### config.mk
export PLATFORM = ihp-sg13g2
export DESIGN_NAME = ro_puf_engine
export DESIGN_NICKNAME = d
export VERILOG_FILES = /design/src/rtl/ro_puf_pkg.sv /design/src/rtl/ro_edge_counter.sv /design/src/rtl/ro_puf_engine.sv
export SDC_FILE = /design/constraint.sdc
export NUM_CORES = 1
export LEC_CHECK = 0
export BUFFER_PORTS_ARGS = -buffer_cell sg13g2_buf_1
export CORE_MARGIN = 20
export CORE_UTILIZATION = 60
export CTS_CLUSTER_DIAMETER = 200
export DETAILED_ROUTE_END_ITERATION = 12
export GPL_TIMING_DRIVEN = 0
export PLACE_DENSITY_LB_ADDON = 0.3
export SYNTH_ARGS = -nofsm -noshare
export SYNTH_HDL_FRONTEND = slang
export SYNTH_SLANG_ARGS = --single-unit
### constraint.sdc
create_clock -name clk -period 2.9 [get_ports clk]
set_input_delay 0.29 -clock clk [delete_from_list [all_inputs] [get_ports clk]]
set_output_delay 0.29 -clock clk [all_outputs]
set_load 0.01 [all_outputs]
### src/rtl/ro_puf_pkg.sv
// Shared FSM state encoding and default parameter constants for the RO PUF engine.
package ro_puf_pkg;

  localparam int unsigned N_BITS_DEF     = 8;
  localparam int unsigned CNT_W_DEF      = 16;
  localparam int unsigned WIN_W_DEF      = 16;
  localparam int unsigned VOTES_DEF      = 3;
  localparam int unsigned SETTLE_CYC_DEF = 4;

  // Vote accumulators and vote index are sized for VOTES up to 15
  localparam int unsigned VOTE_W = 4;

  typedef enum logic [2:0] {
    ST_IDLE,
    ST_SETTLE,
    ST_MEASURE,
    ST_COMPARE,
    ST_DONE
  } state_t;

endpackage

### src/rtl/ro_edge_counter.sv
// Synchronises one free-running oscillator, detects its rising edges and counts
// them into a saturating counter that can be cleared.
module ro_edge_counter #(
  parameter int unsigned CNT_W = 16
) (
  input  logic             clk,
  input  logic             rst,
  input  logic             clr,
  input  logic             en,
  input  logic             osc,
  output logic [CNT_W-1:0] count
);

  // sync[1:0] is the two-flop synchroniser, sync[2] the previous synchronised value
  logic [2:0] sync;
  logic       rise;

  assign rise = sync[1] & ~sync[2];

  // Synchroniser and edge-detect history run continuously
  always_ff @(posedge clk) begin
    if (rst) begin
      sync <= 3'b000;
    end else begin
      sync <= {sync[1:0], osc};
    end
  end

  // Saturating edge counter; clear wins over counting
  always_ff @(posedge clk) begin
    if (rst || clr) begin
      count <= '0;
    end else if (en && rise && (count != {CNT_W{1'b1}})) begin
      count <= count + CNT_W'(1);
    end
  end

endmodule

### src/rtl/ro_puf_engine.sv
// Ring-oscillator PUF engine: settles the oscillator pairs, measures edge counts
// over a window, majority-votes A-faster-than-B over VOTES runs and masks the
// result with the latched challenge.
module ro_puf_engine
  import ro_puf_pkg::*;
#(
  parameter int unsigned N_BITS     = N_BITS_DEF,
  parameter int unsigned CNT_W      = CNT_W_DEF,
  parameter int unsigned WIN_W      = WIN_W_DEF,
  parameter int unsigned VOTES      = VOTES_DEF,
  parameter int unsigned SETTLE_CYC = SETTLE_CYC_DEF
) (
  input  logic              clk,
  input  logic              rst,
  input  logic              ena,
  input  logic              start,
  input  logic [N_BITS-1:0] challenge,
  input  logic [WIN_W-1:0]  window,
  input  logic [N_BITS-1:0] ro_a,
  input  logic [N_BITS-1:0] ro_b,
  output logic              ro_en,
  output logic              busy,
  output logic              done,
  output logic [N_BITS-1:0] response,
  output logic [N_BITS-1:0] tie
);

  localparam int unsigned SET_W = (SETTLE_CYC > 1) ? $clog2(SETTLE_CYC) : 1;

  state_t                        state;
  logic [N_BITS-1:0]             chal_q;
  logic [WIN_W-1:0]              win_q;
  logic [WIN_W-1:0]              meas_cnt;
  logic [SET_W-1:0]              set_cnt;
  logic [VOTE_W-1:0]             vote_idx;
  logic [N_BITS-1:0][VOTE_W-1:0] votes;
  logic [N_BITS-1:0][VOTE_W-1:0] votes_nxt;
  logic [N_BITS-1:0]             tie_acc;
  logic [N_BITS-1:0]             tie_nxt;
  logic [N_BITS-1:0]             resp_nxt;
  logic [N_BITS-1:0][CNT_W-1:0]  cnt_a;
  logic [N_BITS-1:0][CNT_W-1:0]  cnt_b;
  logic                          cnt_clr;
  logic                          cnt_en;

  // Counters only run in MEASURE, hold through COMPARE, and are zero otherwise
  assign cnt_en  = (state == ST_MEASURE);
  assign cnt_clr = (state != ST_MEASURE) && (state != ST_COMPARE);

  for (genvar g = 0; g < int'(N_BITS); g++) begin : g_pair
    ro_edge_counter #(.CNT_W(CNT_W)) u_cnt_a (
      .clk   (clk),
      .rst   (rst),
      .clr   (cnt_clr),
      .en    (cnt_en),
      .osc   (ro_a[g]),
      .count (cnt_a[g])
    );
    ro_edge_counter #(.CNT_W(CNT_W)) u_cnt_b (
      .clk   (clk),
      .rst   (rst),
      .clr   (cnt_clr),
      .en    (cnt_en),
      .osc   (ro_b[g]),
      .count (cnt_b[g])
    );
  end

  // Vote/tie accumulators after the current comparison, and the response they imply
  always_comb begin
    votes_nxt = votes;
    tie_nxt   = tie_acc;
    resp_nxt  = '0;
    for (int unsigned i = 0; i < N_BITS; i++) begin
      if (cnt_a[i] > cnt_b[i]) begin
        votes_nxt[i] = votes[i] + VOTE_W'(1);
      end else if (cnt_a[i] == cnt_b[i]) begin
        tie_nxt[i] = 1'b1;
      end
      resp_nxt[i] = (votes_nxt[i] > VOTE_W'(VOTES / 2)) ^ chal_q[i];
    end
  end

  // Sequencing FSM with registered outputs
  always_ff @(posedge clk) begin
    if (rst) begin
      state    <= ST_IDLE;
      chal_q   <= '0;
      win_q    <= '0;
      meas_cnt <= '0;
      set_cnt  <= '0;
      vote_idx <= '0;
      votes    <= '0;
      tie_acc  <= '0;
      ro_en    <= 1'b0;
      busy     <= 1'b0;
      done     <= 1'b0;
      response <= '0;
      tie      <= '0;
    end else begin
      done <= 1'b0;
      case (state)
        ST_IDLE: begin
          if (start && ena) begin
            chal_q   <= challenge;
            win_q    <= (window == '0) ? WIN_W'(1) : window;
            votes    <= '0;
            tie_acc  <= '0;
            vote_idx <= '0;
            set_cnt  <= '0;
            ro_en    <= 1'b1;
            busy     <= 1'b1;
            state    <= ST_SETTLE;
          end
        end
        ST_SETTLE: begin
          if (set_cnt == SET_W'(SETTLE_CYC - 1)) begin
            set_cnt  <= '0;
            meas_cnt <= WIN_W'(1);
            state    <= ST_MEASURE;
          end else begin
            set_cnt <= set_cnt + SET_W'(1);
          end
        end
        ST_MEASURE: begin
          if (meas_cnt == win_q) begin
            state <= ST_COMPARE;
          end else begin
            meas_cnt <= meas_cnt + WIN_W'(1);
          end
        end
        ST_COMPARE: begin
          votes    <= votes_nxt;
          tie_acc  <= tie_nxt;
          vote_idx <= vote_idx + VOTE_W'(1);
          if (vote_idx == VOTE_W'(VOTES - 1)) begin
            response <= resp_nxt;
            tie      <= tie_nxt;
            done     <= 1'b1;
            ro_en    <= 1'b0;
            state    <= ST_DONE;
          end else begin
            state <= ST_SETTLE;
          end
        end
        ST_DONE: begin
          busy  <= 1'b0;
          state <= ST_IDLE;
        end
        default: begin
          ro_en <= 1'b0;
          busy  <= 1'b0;
          state <= ST_IDLE;
        end
      endcase
    end
  end

endmodule

* Word level (Yosys, flattened, before mapping)
Index checks and enable logic that the tools add are counted.
Storage, ports and cells: register bits 412, bits of input ports 44, output and inout port bits 19, word-level logic and storage cells 274
Cells by class: $add $sub $neg 27, $lt $le $gt $ge 16, equal/unequal tests 38, multiplexer cells 47, bitwise operators 43, reduce and logical (&&, ||, !) cells 51
Operator list (number):
- 16-bit by 1-bit adder with 16-bit output, second input constant | 17
- 16-bit != test, second input constant | 16
- 16-bit equality test | 9
- 16-bit greater-than comparator | 8
- 32-bit case mux with 2 select lines | 1
- 16-bit two-way mux | 3
- 4-bit by 1-bit adder with 4-bit output, second input constant | 9
- 4-bit two-way mux | 9
- 1-bit logical AND | 34
- 4-bit by 1-bit greater-than comparator with 1-bit output, second input constant | 8
- 32-bit two-way mux | 1
- 16-bit case mux with 2 select lines | 1
- 1-bit two-way mux | 19
- 1-bit NOT | 19
- 1-bit bitwise AND | 16
- 16-bit zero test | 1
- 8-bit case mux with 2 select lines | 1
- 3-bit two-way mux | 4
- 3-bit case mux with 4 select lines | 1
- 2-bit != test, second input constant | 5
- 2-bit AND reduction | 5
- 3-bit AND reduction | 3
- 8-bit two-way mux | 1
- 4-bit case mux with 2 select lines | 1
- 17 further kinds | 30

* Logic depth before layout (Yosys ltp)
Gate-level depths: netlist of the first run.
depth after elaboration 4, depth in mapped cells 15, depth with buffers taken out 9

* Hierarchy
Synthesis of the first run repeated with hierarchy kept, for this count alone.
Unflattened totals: cells, all modules 3119, area, all modules 46520.5 µm²
By module, submodules not included:
- ro_edge_counter | times used 16, cells an instance 120, area each 1905.1 µm², sequential area each 930.8 µm²
- ro_puf_engine | times used 1, cells an instance 1199, area each 16038.5 µm², sequential area each 5290.8 µm²

* Least setup slack after synthesis of the first run
Ideal clock, no wire load.
path type register to register, start point register meas_cnt[2], end point register meas_cnt[15], setup time 124 ps, arrival time 1660 ps, data required time 2776 ps, path slack 1115 ps, cell stages (with the launch flop) 16, path buffers 6, period minus slack after synthesis 1785 ps, path through dfrbpq_1 -> buf_8 -> and3_2 -> buf_8 -> and4_1 -> buf_8 -> and2_2 -> buf_8 -> nand3_1 -> buf_4 -> nor2_2 -> and4_1 -> buf_8 -> nor2b_2 -> nand3b_1 -> a21oi_2
On the way: cells in the longest elaborated chain, start to end 3, elaborated cells on any way between the ends 6, those cells by class 1 x add/sub; 2 x eq/ne; 2 x mux; 1 x reduce/logical
RTL lines:
- start, declared | line ro_puf_engine.sv:33 | logic [WIN_W-1:0] meas_cnt;
- start signal, assigned | line ro_puf_engine.sv:129 | meas_cnt <= meas_cnt + WIN_W'(1);
- 16-bit by 1-bit adder with 16-bit output / 16-bit equality test (equally long branches) | line ro_puf_engine.sv:129, ro_puf_engine.sv:126
- 16-bit two-way mux / 2-bit != test (equally long branches)
- 16-bit case mux with 2 select lines / 3-bit AND reduction (equally long branches)
Parallel ways exist; a longest one is shown, timed or not. The select of a mux whose other input is x is not followed. A chain may end at the register's enable or synchronous reset.

* Final worst setup path of the first run
start point register state[1], end point register meas_cnt[6]
On the way: cells in the longest elaborated chain, start to end 3, elaborated cells on any way between the ends 7, those cells by class 4 x eq/ne; 1 x mux; 2 x reduce/logical
RTL lines:
- start, declared | line ro_puf_engine.sv:30 | state_t state;
- start signal, assigned | line ro_puf_engine.sv:87 | state <= ST_IDLE;
- start signal, assigned | line ro_puf_engine.sv:113 | state <= ST_SETTLE;
- start signal, assigned | line ro_puf_engine.sv:120 | state <= ST_MEASURE;
- 3-bit by 2-bit equality test with 1-bit output / 3-bit by 1-bit equality test with 1-bit output (equally long branches) | line ro_puf_engine.sv:102 | case (state)
- 2-bit != test (no line) / 2-bit nonzero test (equally long branches)
- 3-bit AND reduction (no line)
Parallel ways exist; a longest one is shown, timed or not.

==> flow_metrics.env, run 1 <==
export IMPL_status="finished clean"
export IMPL_fin_cells=3436
export IMPL_area_delta_synth_final_pct=15.39
export IMPL_dp_cells=3370
export IMPL_place_gp_congestion=0.4682
export IMPL_ys_flop_type="dfrbpq_1"
export IMPL_rsz0062_at_grt="no"
export IMPL_cts_max_path_buffers=3
export IMPL_cts_sinks=412
export IMPL_finalNetCount=3477
export IMPL_yosys_warnings=1
export IMPL_holdBufCountCts=0
export IMPL_wire_per_inst_um=23.14
export IMPL_hold_class="in -> reg"
export IMPL_finalHoldViolCount=0
export IMPL_grt_overflow_total=0
export IMPL_synth_distinct_cells=40
export IMPL_ir_drop_mv=12.59
export IMPL_clock_latency_ns=0.35
export IMPL_htreeDepth=3
export IMPL_antenna_found_initial=0
export IMPL_use_metal4_pct=0.2019
export IMPL_busiest_layer="Metal2"
export IMPL_drv_fanout=0
export IMPL_grtUsagemetal2_pct=28.87
export IMPL_dieArea_um2=95400
export IMPL_worst_path_max_fanout=8
export IMPL_drt_iter0_drc=1185
export IMPL_total_power_mw=12.67
export IMPL_critical_path_max_stage_delay_ns=0.35
export IMPL_worst_slew_pin_slew_ns=0.5420
export IMPL_die_h_um=308.9
export IMPL_antennaDiodeCount=0
export IMPL_p_leak_nw=1576
export IMPL_firstDrtPassIters=7
export IMPL_cap_violations=0
export IMPL_cts_resized=0
export IMPL_final_setup_viol_count=0
export IMPL_fin_crit_sh_pct=91.78
export IMPL_critical_path_required_ns=3.11
export IMPL_fp_coreArea_um2=71000
export IMPL_setup_tns_final_ns=0
export IMPL_netlist_area_um2=43370
export IMPL_maxSlewHeadroom_pct=78.38
export IMPL_cts_buffers=61
export IMPL_wirelength_um=79500
export IMPL_portBuffers=61
export IMPL_critPathSlowestCell="buf_1"
export IMPL_synth_seq_area_share_pct=46.53
export IMPL_grt_util_metal3_pct=15.62
export IMPL_worst_path_buf_inv=11
export IMPL_grt_max_degree=9
export IMPL_finalClockSkew_ns=0.01553
export IMPL_drv_slew=0
export IMPL_well_tap_count=0
export IMPL_path_delay_family="buffers and inverters"
export IMPL_hpwl_um=61820
export IMPL_post_synth_cell_area_avg_um2=15.32
export IMPL_cp_arrival_ns=2.87
export IMPL_initial_utilization_pct=61.09
export IMPL_p_per_area_nw_per_um2=253.2
export IMPL_final_antenna_net_count=0
export IMPL_postSynthCellCount=2831
export IMPL_critPathLaunchType="register"
export IMPL_cts_tree="built"
export IMPL_vias_per_cell=5.688
export IMPL_row_count=70
export IMPL_vias=19550
export IMPL_critPathCaptureType="register"
export IMPL_route_detailed_drc=0
export IMPL_crit_chain="buf_8 > buf_1 > nand2b_1 > buf_4 > nor2_1 > buf_2 > buf_8 > buf_1 > buf_2 > buf_1 > a21oi_1 > buf_2 > buf_2 > buf_1 > o21ai_1 > a21oi_1"
export IMPL_clk_pin_slew_ns=0.03
export IMPL_grt_pass1_wl_um=124700
export IMPL_grt_usage_pct=10.83
export IMPL_drive_above_1_share_pct=6.054
export IMPL_synth_seq_cells=412
export IMPL_path_class="reg -> reg"
export IMPL_cts_setup_buffers=0
export IMPL_period_needed_ns=2.662
export IMPL_ios=63
export IMPL_cts_root_buf="buf_8"
export IMPL_fmax_mhz=375.7
export IMPL_grt_pass1_vias=19070
export IMPL_die_x_um=308.9
==> layout by cell type (no fill, tap or decap), types with 2 or more instances in the layout <==
cell / netlist / final
nand2_2: 2 / 2
nor2b_1: 127 / 127
xor2_1: 153 / 153
buf_1: 278 / 406
and4_1: 18 / 18
and3_1: 27 / 27
nor2_2: 3 / 3
nor3_1: 68 / 68
buf_2: 64 / 64
mux2_1: 15 / 15
nor4_1: 37 / 37
a221oi_1: 20 / 20
buf_4: 14 / 14
nor4_2: 6 / 6
a22oi_1: 17 / 17
dfrbpq_1: 412 / 412
nor2b_2: 14 / 14
xnor2_1: 166 / 166
or4_1: 7 / 7
tiehi: 1 / 412
a21oi_1: 146 / 146
o21ai_1: 132 / 132
and2_1: 33 / 33
buf_16: 0 / 56
or2_1: 5 / 5
nand2b_1: 118 / 118
a21o_1: 19 / 19
or3_1: 14 / 14
inv_1: 113 / 113
nor3_2: 19 / 19
nand3_1: 158 / 158
nor2_1: 360 / 360
nand3b_1: 15 / 15
nand2_1: 183 / 183
a21oi_2: 2 / 2
buf_8: 14 / 23
nand4_1: 47 / 47
==> through the flow <==
stage | setup WS [ns] | util, % | hold WS (ns) | area (um^2)
after floorplan | 1.115 | - | 0.2464 | 46360
after global placement | 0.8624 | 65.92 | 0.2477 | 46800
after detailed placement | 0.2501 | 66.60 | 0.2508 | 47290
after CTS | 0.2285 | 70.49 | 0.03822 | 50050
after global routing | 0.01702 | 70.49 | 0.02742 | 50050
final | 0.2385 | 70.49 | 0.08295 | 50050
==> area by class of cell <==
type	instances	area, um^2
tie cells	412	2990
flip-flops and latches	412	20180
clock buffers	65	2752
multi-input cells	1934	19430
clock inverters	1	10.89
inverters	114	622.3
fillers	3284	20950
plain buffers	370	3132
repair buffers	128	929.0
==> registers in the layout, summed over array words and instances, names as in the netlist <==
register,count
response,8
tie,8
chal_q,8
done,1
ro_en,1
set_cnt,2
busy,1
g_pair.u_cnt_b.sync,24
vote_idx,4
g_pair.u_cnt_a.count,128
tie_acc,8
g_pair.u_cnt_a.sync,24
g_pair.u_cnt_b.count,128
state,3
meas_cnt,16
votes,32
win_q,16
==> synthesized netlist by cell type, types with 64 or more instances <==
library cell / n / area [um^2]
a21oi_1: 146 / 1325
buf_1: 278 / 2018
buf_2: 64 / 580.6
dfrbpq_1: 412 / 20180
inv_1: 113 / 615.1
nand2_1: 183 / 1328
nand2b_1: 118 / 1070
nand3_1: 158 / 1433
nor2_1: 360 / 2613
nor2b_1: 127 / 1152
nor3_1: 68 / 616.9
o21ai_1: 132 / 1198
xnor2_1: 166 / 2410
xor2_1: 153 / 2221
==> power breakdown <==
group / internal [mW] / switching, mW
Clock: 3.01 / 1.66
Sequential: 7.75 / 0.0162
Combinational: 0.0612 / 0.170
==> routing by layer <==
metal	share of wire, %	wire length [um]
Metal2	56	44220
Metal3	40	31650
Metal4	4.6	3631
Metal5	0.0075	6
==> path summary, 6_finish.rpt <==
check	slack (ns)	to	cells after the start	from
max	0.24	meas_cnt[6]	16	state[1]
min	0.08	g_pair[3].u_cnt_b.sync[0]	2	ro_b[3]
max reg2reg	0.24	meas_cnt[6]	16	state[1]
min reg2reg	0.26	g_pair[2].u_cnt_a.sync[1]	1	g_pair[2].u_cnt_a.sync[0]
==> cell families (layout without fill, tap and decap cells) <==
kind of cell / after synthesis / after routing / synth area share, %
multiplexers: 15 / 15 / 0.6275
other: 1 / 412 / 0.01673
XOR/XNOR: 319 / 319 / 10.68
AND/OR/NAND/NOR: 1264 / 1264 / 25.96
AO/OA/AOI/OAI: 336 / 336 / 7.533
buffers and inverters: 484 / 678 / 8.655
flip-flops: 412 / 412 / 46.53
No activity file was read; power rests on OpenSTA's default activity.
==> inputs of run 2 (changes only) <==
Settings changed: CTS_BUF_LIST set to sg13g2_buf_2.
==> flow_metrics.env, run 2 (synthesized netlist as in run 1, its figures left out) <==
export IMPL_drv_slew=0
export IMPL_finalClockSkew_ns=0.02953
export IMPL_route_detailed_drc=0
export IMPL_reg2reg_slack_ns=0.40
export IMPL_finalHoldViolCount=0
export IMPL_reg_top3="g_pair.u_cnt_a.count: 128 flops, g_pair.u_cnt_b.count: 128 flops, votes: 32 flops"
export IMPL_setup_tns_final_ns=0
export IMPL_vias_per_cell=5.654
export IMPL_critical_path_max_stage_delay_ns=0.22
export IMPL_firstDrtPassIters=5
export IMPL_worst_path_max_fanout=8
export IMPL_wl_metal2_um=44010
export IMPL_hpwl_um=61820
export IMPL_cts_root_buf="buf_2"
export IMPL_maxSlewHeadroom_pct=80.46
export IMPL_well_tap_count=0
export IMPL_row_count=70
export IMPL_antennaDiodeCount=0
export IMPL_r2r_end="meas_cnt[10]"
export IMPL_cpMostUsedCell="buf_2"
export IMPL_switchingPower_mw=1.423
export IMPL_wirelength_um=79470
export IMPL_path_class="reg -> reg"
export IMPL_finalNetCount=3517
export IMPL_crit_chain="buf_8 > buf_1 > nand2b_1 > buf_4 > nor2_1 > buf_2 > buf_8 > buf_2 > buf_2 > buf_1 > a21oi_1 > buf_2 > buf_2 > buf_1 > o21ai_1 > a21oi_1"
export IMPL_dieArea_um2=95400
export IMPL_sw_frac_of_total_pct=14.85
export IMPL_cts_sinks=412
export IMPL_clk_pin_slew_ns=0.10
export IMPL_critical_path_required_ns=3.30
export IMPL_fmax_mhz=399.8
export IMPL_vias=19650
export IMPL_grt_pass1_vias=19220
export IMPL_critPathSlowestCell="dfrbpq_1"
export IMPL_clock_latency_ns=0.54
export IMPL_worstReg2RegStart="state[1]"
export IMPL_area_delta_synth_final_pct=11.91
export IMPL_p_int_mw=8.156
export IMPL_final_antenna_net_count=0
export IMPL_htreeDepth=3
export IMPL_grt_max_degree=9
export IMPL_drv_fanout=0
export IMPL_critPathLaunchType="register"
export IMPL_seq_power_share_pct=79.7
export IMPL_worst_slew_pin_slew_ns=0.4898
export IMPL_cp_startpoint="state[1]"
export IMPL_rr_worst_depth=16
export IMPL_mostFrequentLayoutCells="412 x dfrbpq_1, 412 x tiehi, 405 x buf_1"
export IMPL_antenna_found_initial=1
export IMPL_fin_crit_sh_pct=86.25
export IMPL_grt_pass1_wl_um=124700
export IMPL_ios=63
export IMPL_p_comb_share_pct=2.8
export IMPL_top_layer_used="Metal5"
export IMPL_cts_buffers=61
export IMPL_die_x_um=308.9
export IMPL_die_h_um=308.9
export IMPL_cts_tree="built"
export IMPL_initial_utilization_pct=61.09
export IMPL_grt_usage_pct=10.80
export IMPL_drt_iter0_drc=1176
export IMPL_critPathCaptureType="register"
export IMPL_p_per_area_nw_per_um2=197.4
export IMPL_period_needed_ns=2.501
export IMPL_p_leak_nw=1601
export IMPL_fp_coreArea_um2=71000
export IMPL_cp_arrival_ns=2.90
export IMPL_place_gp_congestion=0.4682
export IMPL_rsz0062_at_grt="no"
export IMPL_grt_overflow_total=0
export IMPL_cap_violations=0
export IMPL_hold_class="in -> reg"
export IMPL_drive_above_1_share_pct=6.013
export IMPL_finish_utilization_pct=68.37
export IMPL_metal3_length_um=31540
export IMPL_status="finished clean"
export IMPL_total_power_mw=9.581
export IMPL_portBuffers=61
export IMPL_pre_cts_ws_ns=0.2501
export IMPL_endpoint="meas_cnt[10]"
export IMPL_cts_max_path_buffers=3
export IMPL_wire_per_inst_um=22.86
export IMPL_hold_depth=4
export IMPL_fin_ws_ns=0.3989
export IMPL_clockPowerShare_pct=17.6
export IMPL_ir_drop_mv=5.637
export IMPL_final_setup_viol_count=0
export IMPL_holdWs_ns=0.2001
export IMPL_dr_wl_metal4_um=3901
## run 2: cell types whose count changed in the layout (fill, tap and decap cells not counted), sizes merged
cell and delta:
dlygate4sd3 +40
## run 2: layout make-up
class	count	area, um^2
clock buffers	65	589.7
multi-input cells	1934	19430
tie cells	412	2990
inverters	114	622.3
fillers	3458	22460
flip-flops and latches	412	20180
clock inverters	1	10.89
plain buffers	370	3132
repair buffers	168	1584
## run 2: power groups by stage
stage	Sequential, mW	Combinational (mW)	Clock [mW]
5_1_grt	7.61	0.296	1.90
3_3_place_gp	7.83	0.202	0
6_report	7.63	0.265	1.68
4_1_cts	7.63	0.252	1.70
3_5_place_dp	7.83	0.219	0
2_1_floorplan	7.83	0.144	0
## run 2: critical path: cells and delay by family, from the launching register on
family	cells	cell delay [ns]
buffers and inverters	11	1.67
AO/OA/AOI/OAI	3	0.34
flip-flops	1	0.22
AND/OR/NAND/NOR	2	0.15
## run 2: timing repair
action | in CTS | in global routing
hold buffers | 40 | 0
hold endpoints to repair | 40 | 0
setup buffers | 0 | 0
setup endpoints to repair | 0 | 5
resized for setup | 0 | 1
## run 2: worst min path at each step
stage,startpoint,endpoint,slack (ns)
after floorplan,g_pair[0].u_cnt_a.sync[0],g_pair[0].u_cnt_a.sync[1],0.25
after global routing,rst,votes[9],0.13
final,rst,votes[9],0.20
after CTS,rst,votes[9],0.17
after detailed placement,g_pair[3].u_cnt_b.sync[0],g_pair[3].u_cnt_b.sync[1],0.25
after global placement,g_pair[2].u_cnt_b.sync[0],g_pair[2].u_cnt_b.sync[1],0.25
## run 2: layer usage
layer | vias to the layer above | track usage [%]
Metal5 | - | 0
Metal3 | 666 | 15.60
Metal2 | 8706 | 28.81
Metal1 | 10280 | -
Metal4 | 4 | 0.1840
## run 2: metrics by stage
step                area (um^2)  std cells
floorplan                 46360       3242
global route              48540       3476
finish                    48540       3476
global placement          46800       3303
CTS                       48540       3476
detailed placement        47290       3370
==> inputs of run 3 (changes only) <==
Settings changed: CTS_CLUSTER_DIAMETER 200 to unset, PLACE_DENSITY set to 0.89, PLACE_DENSITY_LB_ADDON 0.3 to unset, SETUP_SLACK_MARGIN set to 0.1.
==> flow_metrics.env, run 3 (synthesized netlist as in run 1, its figures left out) <==
export IMPL_initial_utilization_pct=61.09
export IMPL_critical_path_required_ns=3.32
export IMPL_row_count=70
export IMPL_route_detailed_drc=0
export IMPL_grt_usage_pct=10.76
export IMPL_critPathCaptureType="register"
export IMPL_cts_sinks=412
export IMPL_place_gp_congestion=0.4651
export IMPL_wl_metal2_um=43990
export IMPL_status="complete, but fails checks"
export IMPL_ios=63
export IMPL_metal3_length_um=31380
export IMPL_die_x_um=308.9
export IMPL_cts_tree="built"
export IMPL_ir_drop_mv=4.712
export IMPL_path_class="reg -> reg"
export IMPL_portBuffers=61
export IMPL_clk_pin_slew_ns=0.05
export IMPL_maxSlewHeadroom_pct=79.97
export IMPL_fp_coreArea_um2=71000
export IMPL_reg_top3="g_pair.u_cnt_a.count: 128 flops, g_pair.u_cnt_b.count: 128 flops, votes: 32 flops"
export IMPL_period_needed_ns=2.594
export IMPL_grt_overflow_total=0
export IMPL_p_per_area_nw_per_um2=209.6
export IMPL_firstDrtPassIters=5
export IMPL_total_power_mw=10.37
export IMPL_wire_per_inst_um=21.95
export IMPL_fin_crit_sh_pct=89.46
export IMPL_critical_path_max_stage_delay_ns=0.30
export IMPL_finalNetCount=3574
export IMPL_drt_iter0_drc=1164
export IMPL_cap_violations=0
export IMPL_hpwl_um=59770
export IMPL_setup_tns_final_ns=0
export IMPL_well_tap_count=0
export IMPL_fmax_mhz=385.5
export IMPL_vias_per_cell=5.473
export IMPL_critPathSlowestCell="buf_1"
export IMPL_drv_slew=0
export IMPL_fill_cells=3409
export IMPL_vias=19700
export IMPL_path_delay_family="buffers and inverters"
export IMPL_worst_slew_pin_slew_ns=0.5023
export IMPL_drive_above_1_share_pct=7.724
export IMPL_clock_latency_ns=0.56
export IMPL_violations="max-fanout violations"
export IMPL_wirelength_um=79030
export IMPL_cts_resized=0
export IMPL_finalHoldViolCount=0
export IMPL_mostFrequentLayoutCells="412 x dfrbpq_1, 412 x tiehi, 406 x buf_1"
export IMPL_critPathLaunchType="register"
export IMPL_cts_buffers=116
export IMPL_p_leak_nw=1555
export IMPL_rsz0062_at_grt="no"
export IMPL_final_antenna_net_count=0
export IMPL_worst_path_buf_inv=11
export IMPL_crit_chain="buf_8 > buf_1 > nand2b_1 > buf_4 > nor2_1 > buf_2 > buf_8 > buf_1 > buf_2 > buf_1 > a21oi_1 > buf_2 > buf_2 > buf_1 > o21ai_1 > a21oi_1"
export IMPL_dr_wl_metal4_um=3593
export IMPL_grt_pass1_wl_um=124800
export IMPL_cp_arrival_ns=3.02
export IMPL_dieArea_um2=95400
export IMPL_grt_max_degree=17
export IMPL_finalClockSkew_ns=0.04326
export IMPL_area_delta_synth_final_pct=14.07
export IMPL_top_layer_used="Metal5"
export IMPL_htreeDepth=4
export IMPL_cts_max_path_buffers=3
export IMPL_worst_path_max_fanout=8
export IMPL_hold_class="in -> reg"
export IMPL_antenna_found_initial=1
export IMPL_drv_fanout=1
export IMPL_grt_pass1_vias=19400
export IMPL_final_setup_viol_count=0
export IMPL_cts_root_buf="buf_2"
export IMPL_die_h_um=308.9
-- run 3: tightest hold or removal path, stage by stage --
cell and delay, ns:
buf_1 0.06, nand4_1 0.10, buf_1 0.10, nand2_1 0.04, mux2_1 0.09, nor2_1 0.03
-- run 3: worst paths after layout --
kind                             start                        end  slack [ns]  cells after the start
min reg2reg  g_pair[2].u_cnt_b.sync[0]  g_pair[2].u_cnt_b.sync[1]        0.26                      1
min                                ena                  votes[24]        0.21                      6
max                           state[1]               meas_cnt[14]        0.31                     16
max reg2reg                   state[1]               meas_cnt[14]        0.31                     16
-- run 3: where the power goes --
group	internal (mW)	switching [mW]	total, mW
registers	7.69	0.0166	7.71
clock network	0.928	1.47	2.39
logic	0.0917	0.177	0.269
-- run 3: layer usage --
layer,track usage (%),vias up
Metal5,0,-
Metal4,0.3949,9
Metal2,28.05,8669
Metal1,-,10470
Metal3,15.87,551
-- run 3: cell type report --
class | count | area, um^2 | share of cell area [%]
Tie cell | 412 | 2990 | 6.044
Buffer | 370 | 3132 | 6.330
Timing Repair Buffer | 170 | 1615 | 3.264
Sequential cell | 412 | 20180 | 40.80
Clock inverter | 58 | 328.4 | 0.6638
Multi-Input combinational cell | 1934 | 19430 | 39.27
Antenna cell | 1 | 5.443 | 0.01100
Inverter | 114 | 622.3 | 1.258
Clock buffer | 129 | 1170 | 2.365
-- run 3: through the flow --
stage,instances,hold slack (ns),worst slack (ns),cell area (um^2),util (%)
floorplan,3242,0.2464,1.115,46360,-
global placement,3303,0.2475,0.8259,46800,65.92
detailed placement,3370,0.2498,0.2755,47290,66.60
CTS,3598,0.05204,0.2880,49450,69.66
global route,3599,0.1188,0.1200,49470,69.68
finish,3600,0.2129,0.3057,49480,69.69
-- run 3: what timing repair did --
action	CTS	global route
setup buffers	0	0
hold endpoints to repair	40	1
hold buffers	41	1
endpoints found under the setup margin	0	0
